$ cat config.mk
export PLATFORM = asap7
export DESIGN_NAME = bram_burst_reader
export DESIGN_NICKNAME = d
export VERILOG_FILES = /design/src/rtl/bram_burst_reader.sv
export SDC_FILE = /design/constraint.sdc
export NUM_CORES = 1
export LEC_CHECK = 0
export ABC_CLOCK_PERIOD_IN_PS = 500
export BUFFER_PORTS_ARGS = -buffer_cell BUFx4_ASAP7_75t_R
export CAP_MARGIN = 20
export CORE_AREA = 1 1 15.4 15.6
export CORNER = WC
export DETAILED_ROUTE_END_ITERATION = 16
export DIE_AREA = 0 0 16.4 16.6
export PLACE_DENSITY = 0.87
export SLEW_MARGIN = 15
export SYNTH_ARGS = -nofsm -noshare
export SYNTH_HDL_FRONTEND = slang
export SYNTH_SLANG_ARGS = --single-unit
export TNS_END_PERCENT = 30
$ cat constraint.sdc
# times in ps, capacitances in fF
create_clock -name clk -period 500 [get_ports clk]
set_input_delay 50 -clock clk [delete_from_list [all_inputs] [get_ports clk]]
set_output_delay 50 -clock clk [all_outputs]
set_load 1 [all_outputs]
$ cat src/rtl/bram_burst_reader.sv
// Burst reader: fetches up to NUM_MODULE_INPUT words from a pipelined BRAM into packed output lanes.
// Optional feature macro BRAM_READ_STRIDE_EN adds a per-burst address stride input (default step is 1).
module bram_burst_reader #(
  parameter int DATA_WIDTH       = 16,
  parameter int ADDR_WIDTH       = 12,
  parameter int NUM_MODULE_INPUT = 8,
  parameter int READ_LATENCY     = 2
) (
  input  logic                                             clk,
  input  logic                                             reset_n,
  input  logic                                             read_start,
  input  logic [ADDR_WIDTH-1:0]                            base_addr,
  input  logic [$clog2(NUM_MODULE_INPUT+1)-1:0]            read_len,
`ifdef BRAM_READ_STRIDE_EN
  input  logic [ADDR_WIDTH-1:0]                            read_stride,
`endif
  output logic [ADDR_WIDTH-1:0]                            BRAM_address,
  output logic                                             BRAM_enable,
  input  logic [DATA_WIDTH-1:0]                            BRAM_data,
  output logic [NUM_MODULE_INPUT-1:0][DATA_WIDTH-1:0]      module_inputs,
  output logic                                             busy,
  output logic                                             read_done,
  output logic                                             len_error
);

  localparam int LEN_W = $clog2(NUM_MODULE_INPUT + 1);
  localparam logic [LEN_W-1:0] MAX_LEN = LEN_W'(NUM_MODULE_INPUT);

  typedef enum logic [1:0] {
    IDLE  = 2'd0,
    ISSUE = 2'd1,
    DRAIN = 2'd2,
    DONE  = 2'd3
  } state_t;

  state_t                  state;
  logic [LEN_W-1:0]        len;
  logic [LEN_W-1:0]        issue_cnt;
  logic [LEN_W-1:0]        lane_idx;
  logic [READ_LATENCY-1:0] vpipe;
  logic [ADDR_WIDTH-1:0]   step;
  logic                    capture;

`ifndef BRAM_READ_STRIDE_EN
  assign step = ADDR_WIDTH'(1);
`endif

  // The tail of the valid pipe marks the cycle in which BRAM_data belongs to this burst.
  assign capture = vpipe[READ_LATENCY-1];

  // Burst FSM with address issue, read-latency tracking and lane capture.
  always_ff @(posedge clk or negedge reset_n) begin
    if (!reset_n) begin
      state         <= IDLE;
      len           <= '0;
      issue_cnt     <= '0;
      lane_idx      <= '0;
      vpipe         <= '0;
      BRAM_address  <= '0;
      BRAM_enable   <= 1'b0;
      module_inputs <= '0;
      busy          <= 1'b0;
      read_done     <= 1'b0;
      len_error     <= 1'b0;
`ifdef BRAM_READ_STRIDE_EN
      step          <= '0;
`endif
    end else begin
      vpipe[0] <= BRAM_enable;
      for (int i = 1; i < READ_LATENCY; i++) begin
        vpipe[i] <= vpipe[i-1];
      end

      if (capture && (state == ISSUE || state == DRAIN)) begin
        for (int i = 0; i < NUM_MODULE_INPUT; i++) begin
          if (lane_idx == LEN_W'(i)) begin
            module_inputs[i] <= BRAM_data;
          end
        end
        lane_idx <= lane_idx + LEN_W'(1);
      end

      case (state)
        IDLE: begin
          BRAM_enable <= 1'b0;
          if (read_start) begin
            BRAM_address <= base_addr;
            len_error    <= (read_len > MAX_LEN);
            lane_idx     <= '0;
`ifdef BRAM_READ_STRIDE_EN
            step         <= read_stride;
`endif
            if (read_len == '0) begin
              len   <= '0;
              state <= DONE;
            end else begin
              len         <= (read_len > MAX_LEN) ? MAX_LEN : read_len;
              issue_cnt   <= LEN_W'(1);
              BRAM_enable <= 1'b1;
              busy        <= 1'b1;
              state       <= ISSUE;
            end
          end
        end

        ISSUE: begin
          // issue_cnt counts reads already presented to the BRAM.
          if (issue_cnt == len) begin
            BRAM_enable <= 1'b0;
            state       <= DRAIN;
          end else begin
            BRAM_address <= BRAM_address + step;
            issue_cnt    <= issue_cnt + LEN_W'(1);
          end
        end

        DRAIN: begin
          BRAM_enable <= 1'b0;
          if (capture && (lane_idx == len - LEN_W'(1))) begin
            busy      <= 1'b0;
            read_done <= 1'b1;
            state     <= DONE;
          end
        end

        DONE: begin
          BRAM_enable <= 1'b0;
          busy        <= 1'b0;
          // A zero-length burst arrives here with read_done still low; raise it one cycle later.
          if (!read_done) begin
            read_done <= 1'b1;
          end else if (!read_start) begin
            read_done <= 1'b0;
            state     <= IDLE;
          end
        end

        default: begin
          BRAM_enable <= 1'b0;
          busy        <= 1'b0;
          read_done   <= 1'b0;
          state       <= IDLE;
        end
      endcase
    end
  end

endmodule

==> flow_metrics.tcl, run 1 <==
set metrics [dict create \
    coreArea_sq_um 205.5 \
    die_w_um 16.40 \
    fp-row-count 53 \
    slew_headroom_pct 23.63 \
    io_pins 179 \
    dp_hpwl_mm 1.714 \
    crit_path_max_fanout 33 \
    cp-start-kind "register" \
    clockRootBuffer "BUFx4" \
    fin_nets 1178 \
    async_reset_ff_share_pct 100.0 \
    min_path_type "in2reg" \
    hold_viol 0 \
    insertion_delay_ps 123 \
    hold_start "BRAM_data[4]" \
    period_minus_slack_ps 480.5 \
    grt_max_degree 85 \
    vias 8000 \
    syn_area_per_cell_sq_um 0.1462 \
    clk_pin_slew_ps 26 \
    dpl_cell_area_sq_um 138.0 \
    ys_warn_count 1 \
    synth_area_sq_um 111.3 \
    ys_types 33 \
    setup_viol_count_final 0 \
    grt.overflow.total 0 \
    io_buffers 178 \
    htree_levels 4 \
    grt_use_total_pct 10.49 \
    area_growth_pct 31.97 \
    clockBufferDepth 2 \
    drv_cap 0 \
    dr_wl_m4_um 272 \
    power_w 0.001650 \
    crit_type "reg2reg" \
    wl_m3_mm 1.239 \
    finalCritPeriodShare_pct 96.10 \
    setup_tns_ps 0 \
    synth_cells 761 \
    crit_required_ps 591 \
    drive_gt1_share_pct 38.15 \
    grt_pass1_vias 7287 \
    synthXorXnorAreaFrac_pct 2.175 \
    synth_seq_cells 160 \
    worst_slew_pin_slew_ps 244.4 \
    peakVddDrop_v 0.003606 \
    skew_ps 8.102 \
    route.detailed.drc 0 \
    status "completed" \
    cts_tree "built" \
    ant_nets 0 \
    cts_sinks 160 \
    cp-end-kind "register" \
    vias_per_cell 6.339 \
    powerDensity_mw_per_mm2 11240 \
    routed_wl_mm 2.348 \
    post_synth_fa_ha_maj_area_fraction_pct 0 \
    critPathArrivalTime_ps 571 \
    globalplace.congestion 0.5744 \
    fin_area_sq_um 146.9 \
    synth_seq_area_share_pct 54.51 \
    grt_pass1_wl_mm 3.739 \
    rsz0062_at_grt "no" \
    crit_path_start "state[0]" \
    drtIter0Drc 229 \
    cts_buffers 17 \
    routedWlPerCell_um 1.861 \
    start_util_pct 54.14 \
    synth_comb_area_leader "compound AO/OA/AOI/OAI gates" \
    synth-simple-area-share_pct 15.85 \
    synth_compound_area_share_pct 17.89 \
    diodes 0 \
    maxSlewViolCount 0 \
    fmax_mhz 2081 \
    synth_flop_cell "DFFASRHQNx1" \
    leakage_nw 1506 \
    wirelength_m2_um 782 \
    die_area_sq_um 272.2 \
    fp.dieH_um 16.60 \
    post_cts.repair.setup_buffers 0 \
    first_pass_iters 3 \
    reg2reg_from "state[0]" \
]
-- cell usage in the layout, fill, tap and decap left out, drive strengths merged, types with 7 or more instances in the layout --
master,Yosys,layout
AO21,23,23
OA21,131,131
DFFASRHQN,160,160
TIEHI,1,160
NAND2,140,140
AOI22,7,7
OAI21,8,8
OR3,16,16
OR4,7,7
INV,159,168
XNOR2,10,10
AND3,12,12
BUF,40,265
-- report_power, final --
| part | internal (W) | switching [W] | leakage (nW) |
|---|---|---|---|
| sequential | 0.000484 | 0.000111 | 368 |
| clock | 0.000143 | 0.000122 | 103 |
| combinational | 0.000478 | 0.000312 | 1030 |
-- registers in the layout, indices dropped and copies added, names as in the netlist --
| signal | flops |
|---|---|
| BRAM_address | 12 |
| len | 4 |
| issue_cnt | 4 |
| len_error | 1 |
| read_done | 1 |
| lane_idx | 4 |
| busy | 1 |
| vpipe | 2 |
| module_inputs | 128 |
| state | 2 |
| BRAM_enable | 1 |
-- worst paths after layout --
kind	end	slack (ps)	cells past startpoint
hold reg to reg	vpipe[1]	62	1
min in group asynchronous	module_inputs[89]	17	5
max in group asynchronous	lane_idx[3]	366	5
setup / recovery	module_inputs[119]	19	6
setup reg to reg	module_inputs[119]	19	6
hold / removal	module_inputs[100]	8	3
-- cell type report --
class,instances,area [sq um]
Sequential cell,160,60.65
Fill cell,996,58.70
Multi-Input combinational cell,401,39.96
Timing Repair Buffer,244,23.55
Tie cell,160,6.998
Inverter,159,6.955
Clock buffer,21,4.053
Tap cell,106,3.091
Clock inverter,11,1.589
-- per-layer routing --
metal / GRT usage [%] / vias up / part of all wire, %
M7: 0 / - / 0
M6: 0 / 0 / 0
M5: 2.182 / 2 / 2.3
M4: 3.226 / 90 / 12
M3: 21.84 / 553 / 53
M2: 24.15 / 4391 / 33
M1: - / 2964 / -
-- metrics by stage --
step	setup slack, ps	hold WS [ps]	util [%]	instances
global placement	44.08	68.11	67.12	1187
floorplan	57.40	21.75	-	920
finish	19.48	8.323	71.44	1262
CTS	24.43	6.649	71.44	1262
global route	10.47	2.792	71.44	1262
detailed placement	34.25	68.12	67.12	1187
-- Yosys cell counts (3+ instances only) --
cell type / n / area [sq um]
BUFx6f: 3 / 0.4374
BUFx3: 14 / 1.225
OR4x1: 7 / 0.7144
AND3x1: 12 / 1.050
AO21x1: 23 / 2.012
OR3x1: 16 / 1.400
AOI22x1: 7 / 1.021
OAI22x1: 4 / 0.5832
OR2x2: 6 / 0.5249
AND2x2: 6 / 0.5249
OAI21x1: 8 / 0.9331
DFFASRHQNx1: 160 / 60.65
INVx1: 159 / 6.955
XOR2x2: 5 / 0.8019
BUFx2: 19 / 1.385
BUFx4f: 3 / 0.3499
XNOR2x2: 9 / 1.443
AO22x1: 3 / 0.3937
OA211x2: 6 / 0.6998
NAND2x1: 140 / 12.25
NOR2x1: 6 / 0.5249
OA21x2: 131 / 13.37
-- logic make-up (layout without fill, tap and decap cells) --
family	after synthesis	count (layout)
buf+inv	199	435
simple gates	198	198
compound gates	188	188
flops	160	160
xor+xnor	15	15
other cells	1	160
-- critical path, stage by stage (launching register included) --
cell and delay [ps]:
DFFASRHQNx1 108, XNOR2x1 55, OR4x1 82, OR3x1 51, BUFx5 59, NAND2x1 35, OA21x2 37
-- timing repair --
| action | in CTS | in global routing |
|---|---|---|
| hold endpoints to repair | 229 | 0 |
| endpoints found under the setup margin | 0 | 0 |
| hold buffers | 43 | 0 |
Note: power is estimated with default switching activity, not from simulation.
==> run 2: changes to the inputs <==
--- a/config.mk
+++ b/config.mk
@@ -5,7 +5,7 @@
 export SDC_FILE = /design/constraint.sdc
 export NUM_CORES = 1
 export LEC_CHECK = 0
-export ABC_CLOCK_PERIOD_IN_PS = 500
+export ABC_CLOCK_PERIOD_IN_PS = 600
 export BUFFER_PORTS_ARGS = -buffer_cell BUFx4_ASAP7_75t_R
 export CAP_MARGIN = 20
 export CORE_AREA = 1 1 15.4 15.6
==> constraint.sdc (replaced) <==
# times in ps, capacitances in fF
create_clock -name clk -period 600 [get_ports clk]
set_input_delay 60 -clock clk [delete_from_list [all_inputs] [get_ports clk]]
set_output_delay 60 -clock clk [all_outputs]
set_load 1 [all_outputs]
==> flow_metrics.tcl, run 2 (synthesis gave the netlist of run 1 again) <==
set metrics [dict create \
    p_clk_share_pct 15.4 \
    hold_viol 0 \
    htree_levels 4 \
    routedWlPerCell_um 1.860 \
    routed_wl_mm 2.307 \
    area_growth_pct 29.91 \
    grtUsagem2_pct 24.39 \
    ant_nets 0 \
    use_m4_pct 3.314 \
    setup_tns_ps 0 \
    cts_buffers 17 \
    fp-row-count 53 \
    slew_headroom_pct 25.23 \
    cts_sinks 160 \
    final_common_cell "BUFx4" \
    grt.overflow.total 0 \
    grt_pass1_vias 7185 \
    drtIter0Drc 201 \
    internal-power_w 0.0009033 \
    p_switching_w 0.0004499 \
    clockBufferDepth 2 \
    p_sw_share_pct 33.21 \
    drive_gt1_share_pct 36.95 \
    crit_chain "XNOR2x1 > OR4x1 > OR3x1 > BUFx2 > NAND2x1 > OA21x2" \
    grt_use_total_pct 10.39 \
    post_cts.repair.setup_buffers 0 \
    period_minus_slack_ps 507.6 \
    globalplace.congestion 0.5760 \
    setup_viol_count_final 0 \
    die_area_sq_um 272.2 \
    maxSlewViolCount 0 \
    clockRootBuffer "BUFx4" \
    cp-end-kind "register" \
    coreArea_sq_um 205.5 \
    io_pins 179 \
    leakage_nw 1472 \
    diodes 0 \
    critPathBufInv 1 \
    vias_per_cell 6.337 \
    die_w_um 16.40 \
    regMostFlops "module_inputs" \
    io_buffers 178 \
    start_util_pct 54.14 \
    grt-busiest-layer "M2" \
    drv_cap 0 \
    insertion_delay_ps 124 \
    m3_usage_pct 21.04 \
    critPathArrivalTime_ps 597 \
    vias 7858 \
    seqPwrFrac_pct 37.2 \
    peakVddDrop_v 0.003226 \
    cpMaxStageDelayCell "DFFASRHQNx1" \
    skew_ps 8.893 \
    crit_path_max_fanout 32 \
    dp_hpwl_mm 1.671 \
    reg2reg_from "state[1]" \
    finalCritPeriodShare_pct 84.60 \
    final_core_util_pct 70.33 \
    comb_power_share_pct 47.4 \
    largest_reg_flops 128 \
    powerDensity_mw_per_mm2 9371 \
    rsz0062_at_grt "no" \
    cpLargestDelayFamily "simple AND/OR/NAND/NOR gates" \
    crit_path_start "state[1]" \
    grt_max_degree 60 \
    slowest_delay_ps 104 \
    status "completed" \
    crit_required_ps 690 \
    worst_slew_pin_slew_ps 239.3 \
    min_path_type "in2reg" \
    grt_pass1_wl_mm 3.681 \
    mostFrequentLayoutCells "BUFx4 (178), DFFASRHQNx1 (160), TIEHIx1 (160)" \
    hold_start "base_addr[10]" \
    first_pass_iters 3 \
    cp-start-kind "register" \
    power_w 0.001355 \
    fmax_mhz 1970 \
    cts_tree "built" \
    fp.dieH_um 16.60 \
    top_regs "module_inputs: 128 flops, BRAM_address: 12 flops" \
    fin_nets 1156 \
    hold_buffers 31 \
    route.detailed.drc 0 \
    r2r_slack_ps 92 \
    crit_type "reg2reg" \
    clk_pin_slew_ps 25 \
]
==> run 2: power by group through the flow <==
stage | registers (W) | logic, W | clock network [W]
global route | 0.000510 | 0.000675 | 0.000218
finish | 0.000503 | 0.000642 | 0.000209
CTS | 0.000502 | 0.000644 | 0.000210
floorplan | 0.000485 | 0.000431 | 0
detailed placement | 0.000506 | 0.000638 | 0
global placement | 0.000505 | 0.000630 | 0
==> run 2: path summary, 6_finish.rpt <==
check / endpoint / cells after the start
setup / recovery: module_inputs[56] / 6
setup reg to reg: module_inputs[56] / 6
hold reg to reg: vpipe[1] / 1
max in group asynchronous: module_inputs[52] / 4
hold / removal: BRAM_address[10] / 3
min in group asynchronous: module_inputs[105] / 4
==> run 2: through the flow <==
| step | setup WS (ps) | hold slack [ps] | cell area (sq um) | std cells |
|---|---|---|---|---|
| finish | 92.40 | 6.173 | 144.6 | 1240 |
| global route | 75.17 | 0.4225 | 144.6 | 1240 |
| CTS | 101.9 | 2.456 | 144.4 | 1238 |
| detailed placement | 115.7 | 70.60 | 137.0 | 1175 |
| global placement | 124.5 | 68.42 | 137.0 | 1175 |
| floorplan | 157.4 | 31.75 | 118.2 | 920 |
==> run 2: layout make-up <==
class                   count  area, sq um
tie cells                 160        6.998
clock inverters            13        1.487
clock buffers              19        3.645
multi-input cells         401        39.96
flip-flops and latches    160        60.65
repair buffers            222        21.77
fillers                   975        60.99
inverters                 159        6.955
well taps                 106        3.091
==> run 2: metal layers <==
layer  wire, um  share of wire (%)
M7            0                  0
M3         1184                 51
M6            0                  0
M2          771                 33
M5           62                2.7
M4          288                 12
==> run 2: worst min-delay path: stages <==
cell	delay (ps)
BUFx4	35
AO21x1	30
AND2x2	27
==> run 3: changes to the inputs <==
--- a/config.mk
+++ b/config.mk
@@ -5,14 +5,15 @@
 export SDC_FILE = /design/constraint.sdc
 export NUM_CORES = 1
 export LEC_CHECK = 0
-export ABC_CLOCK_PERIOD_IN_PS = 600
+export ABC_AREA = 1
+export ABC_CLOCK_PERIOD_IN_PS = 470
 export BUFFER_PORTS_ARGS = -buffer_cell BUFx4_ASAP7_75t_R
 export CAP_MARGIN = 20
-export CORE_AREA = 1 1 15.4 15.6
+export CORE_AREA = 1 1 15.8 16
 export CORNER = WC
 export DETAILED_ROUTE_END_ITERATION = 16
-export DIE_AREA = 0 0 16.4 16.6
-export PLACE_DENSITY = 0.87
+export DIE_AREA = 0 0 16.8 17
+export PLACE_DENSITY = 0.86
 export SLEW_MARGIN = 15
 export SYNTH_ARGS = -nofsm -noshare
 export SYNTH_HDL_FRONTEND = slang
==> constraint.sdc (replaced) <==
# times in ps, capacitances in fF
create_clock -name clk -period 470 [get_ports clk]
set_input_delay 47 -clock clk [delete_from_list [all_inputs] [get_ports clk]]
set_output_delay 47 -clock clk [all_outputs]
set_load 1 [all_outputs]
==> flow_metrics.tcl, run 3 <==
set metrics [dict create \
    wl_m3_mm 1.301 \
    hold_viol 0 \
    synth_flop_cell "DFFASRHQNx1" \
    fp-row-count 55 \
    cts_buffers 17 \
    cpMaxStageDelayCell "DFFASRHQNx1" \
    clk_pin_slew_ps 24 \
    ys_types 29 \
    fin_nets 1252 \
    drive_gt1_share_pct 35.28 \
    critPathArrivalTime_ps 556 \
    synth_area_leaders "DFFASRHQNx1 (52%), NAND2x1 (11%), OA21x2 (10%)" \
    regMostFlops "module_inputs" \
    dr_wl_m4_um 299 \
    setup_viol_count_final 0 \
    globalplace.congestion 0.5565 \
    cts_tree "built" \
    largest_reg_flops 128 \
    cp-start-kind "register" \
    slew_headroom_pct 32.78 \
    synth_top_area_share_pct 51.67 \
    synth_seq_area_share_pct 51.67 \
    die_w_um 16.80 \
    min_path_type "in2reg" \
    synth_area_sq_um 117.4 \
    finalCritPeriodShare_pct 98.97 \
    top_regs "module_inputs: 128 flops, BRAM_address: 12 flops" \
    crit_required_ps 560 \
    synth_top_area_cell "DFFASRHQNx1" \
    syn_area_per_cell_sq_um 0.1418 \
    final_common_cell "INVx1" \
    peakVddDrop_v 0.003791 \
    clockRootBuffer "BUFx4" \
    wirelength_m2_um 863 \
    crit_type "reg2reg" \
    route.detailed.drc 0 \
    mostFrequentLayoutCells "INVx1 (187), BUFx4 (178), DFFASRHQNx1 (160), TIEHIx1 (160), NAND2x1 (151)" \
    ys_warn_count 1 \
    fp.dieH_um 17 \
    die_area_sq_um 285.6 \
    area_growth_pct 30.14 \
    slowest_delay_ps 116 \
    holdWs_ps 12.30 \
    grt_pass1_wl_mm 4.017 \
    cts_sinks 160 \
    status "completed" \
    start_util_pct 53.62 \
    routed_wl_mm 2.561 \
    async_reset_ff_share_pct 100.0 \
    worst_slew_pin_slew_ps 215.1 \
    drtIter0Drc 163 \
    clockBufferDepth 2 \
    diodes 0 \
    vias 8397 \
    maxSlewViolCount 0 \
    coreArea_sq_um 218.9 \
    fmax_mhz 2150 \
    routedWlPerCell_um 1.911 \
    power_w 0.001697 \
    crit_chain "INVx2 > NAND2x2 > AO21x2 > OR3x2 > NOR2x2 > BUFx2 > OA21x2" \
    ant_nets 0 \
    synth_most_common_cell "INVx1" \
    period_minus_slack_ps 465.2 \
    rsz0062_at_grt "yes" \
    powerDensity_mw_per_mm2 11110 \
    io_buffers 178 \
    skew_ps 7.908 \
    cp-end-kind "register" \
    vias_per_cell 6.266 \
    grt_use_total_pct 11.22 \
    leakage_nw 1645 \
    htree_levels 4 \
    insertion_delay_ps 124 \
    crit_path_max_fanout 11 \
    grt_pass1_vias 7780 \
    first_pass_iters 4 \
    ys_top_cells_by_count "INVx1 (187), DFFASRHQNx1 (160), NAND2x1 (152)" \
    drv_cap 0 \
    grt.overflow.total 0 \
    dp_hpwl_mm 1.897 \
    grt_max_degree 73 \
    synth_cells 828 \
    synth_seq_cells 160 \
    io_pins 179 \
]
## run 3: where the power goes
| group | switching, W | internal [W] | leakage, nW |
|---|---|---|---|
| clock network | 0.000118 | 0.000155 | 98.5 |
| registers | 0.0000538 | 0.000496 | 373 |
| logic | 0.000416 | 0.000457 | 1170 |
## run 3: per-stage QoR
| step | setup slack (ps) | TNS [ps] | instance area (sq um) | util [%] | instances |
|---|---|---|---|---|---|
| after floorplan | 0.4823 | 0 | 124.3 | - | 987 |
| after global placement | 19.57 | 0 | 145.4 | 66.41 | 1280 |
| after detailed placement | 10.63 | 0 | 145.4 | 66.41 | 1280 |
| after CTS | 9.456 | 0 | 152.1 | 69.48 | 1334 |
| after global routing | -4.960 | -66.64 | 152.8 | 69.78 | 1340 |
| final | 4.831 | 0 | 152.8 | 69.78 | 1340 |
## run 3: final timing paths
path / start / endpoint / slack [ps] / cells after the start
min: read_len[2] / len[2] / 12 / 4
min in group asynchronous: reset_n / module_inputs[51] / 27 / 5
max in group asynchronous: reset_n / BRAM_enable / 345 / 5
max: state[1] / module_inputs[28] / 5 / 7
min reg2reg: vpipe[0] / vpipe[1] / 71 / 1
max reg2reg: state[1] / module_inputs[28] / 5 / 7
## run 3: kinds of logic (layout without fill, tap and decap cells)
logic type	count (synthesis)	in the layout	synth area share, %
buffers and inverters	225	468	10.55
other	1	160	0.03726
and+or+nand+nor	224	224	17.71
DFF	160	160	51.67
AOI/OAI and AO/OA	207	207	18.53
xor gates and xnor gates	11	11	1.503
## run 3: layout make-up
type / count / area, sq um
Fill cell: 1036 / 66.15
Sequential cell: 160 / 60.65
Timing Repair Buffer: 246 / 24.16
Clock buffer: 25 / 4.447
Tie cell: 160 / 6.998
Inverter: 190 / 8.354
Clock inverter: 7 / 0.5832
Multi-Input combinational cell: 442 / 44.37
Tap cell: 110 / 3.208
## run 3: critical path, delay by kind of cell (launching register included)
kind / cells / cell delay (ps)
AOI/OAI and AO/OA: 2 / 96
buffers and inverters: 2 / 90
DFF: 1 / 116
and+or+nand+nor: 3 / 125
## run 3: timing repair
action | in CTS | in global routing
endpoints found under the setup margin | 0 | 51
endpoints found under the hold margin | 86 | 0
setup buffers | 0 | 6
hold buffers | 22 | 0
## run 3: per-layer routing
layer | GRT usage (%) | share of wire [%] | vias to the layer above
M7 | 0 | 0 | -
M6 | 0 | 0 | 0
M5 | 3.215 | 3.7 | 0
M4 | 2.489 | 12 | 115
M3 | 23.19 | 51 | 632
M2 | 26.10 | 34 | 4535
M1 | - | - | 3115
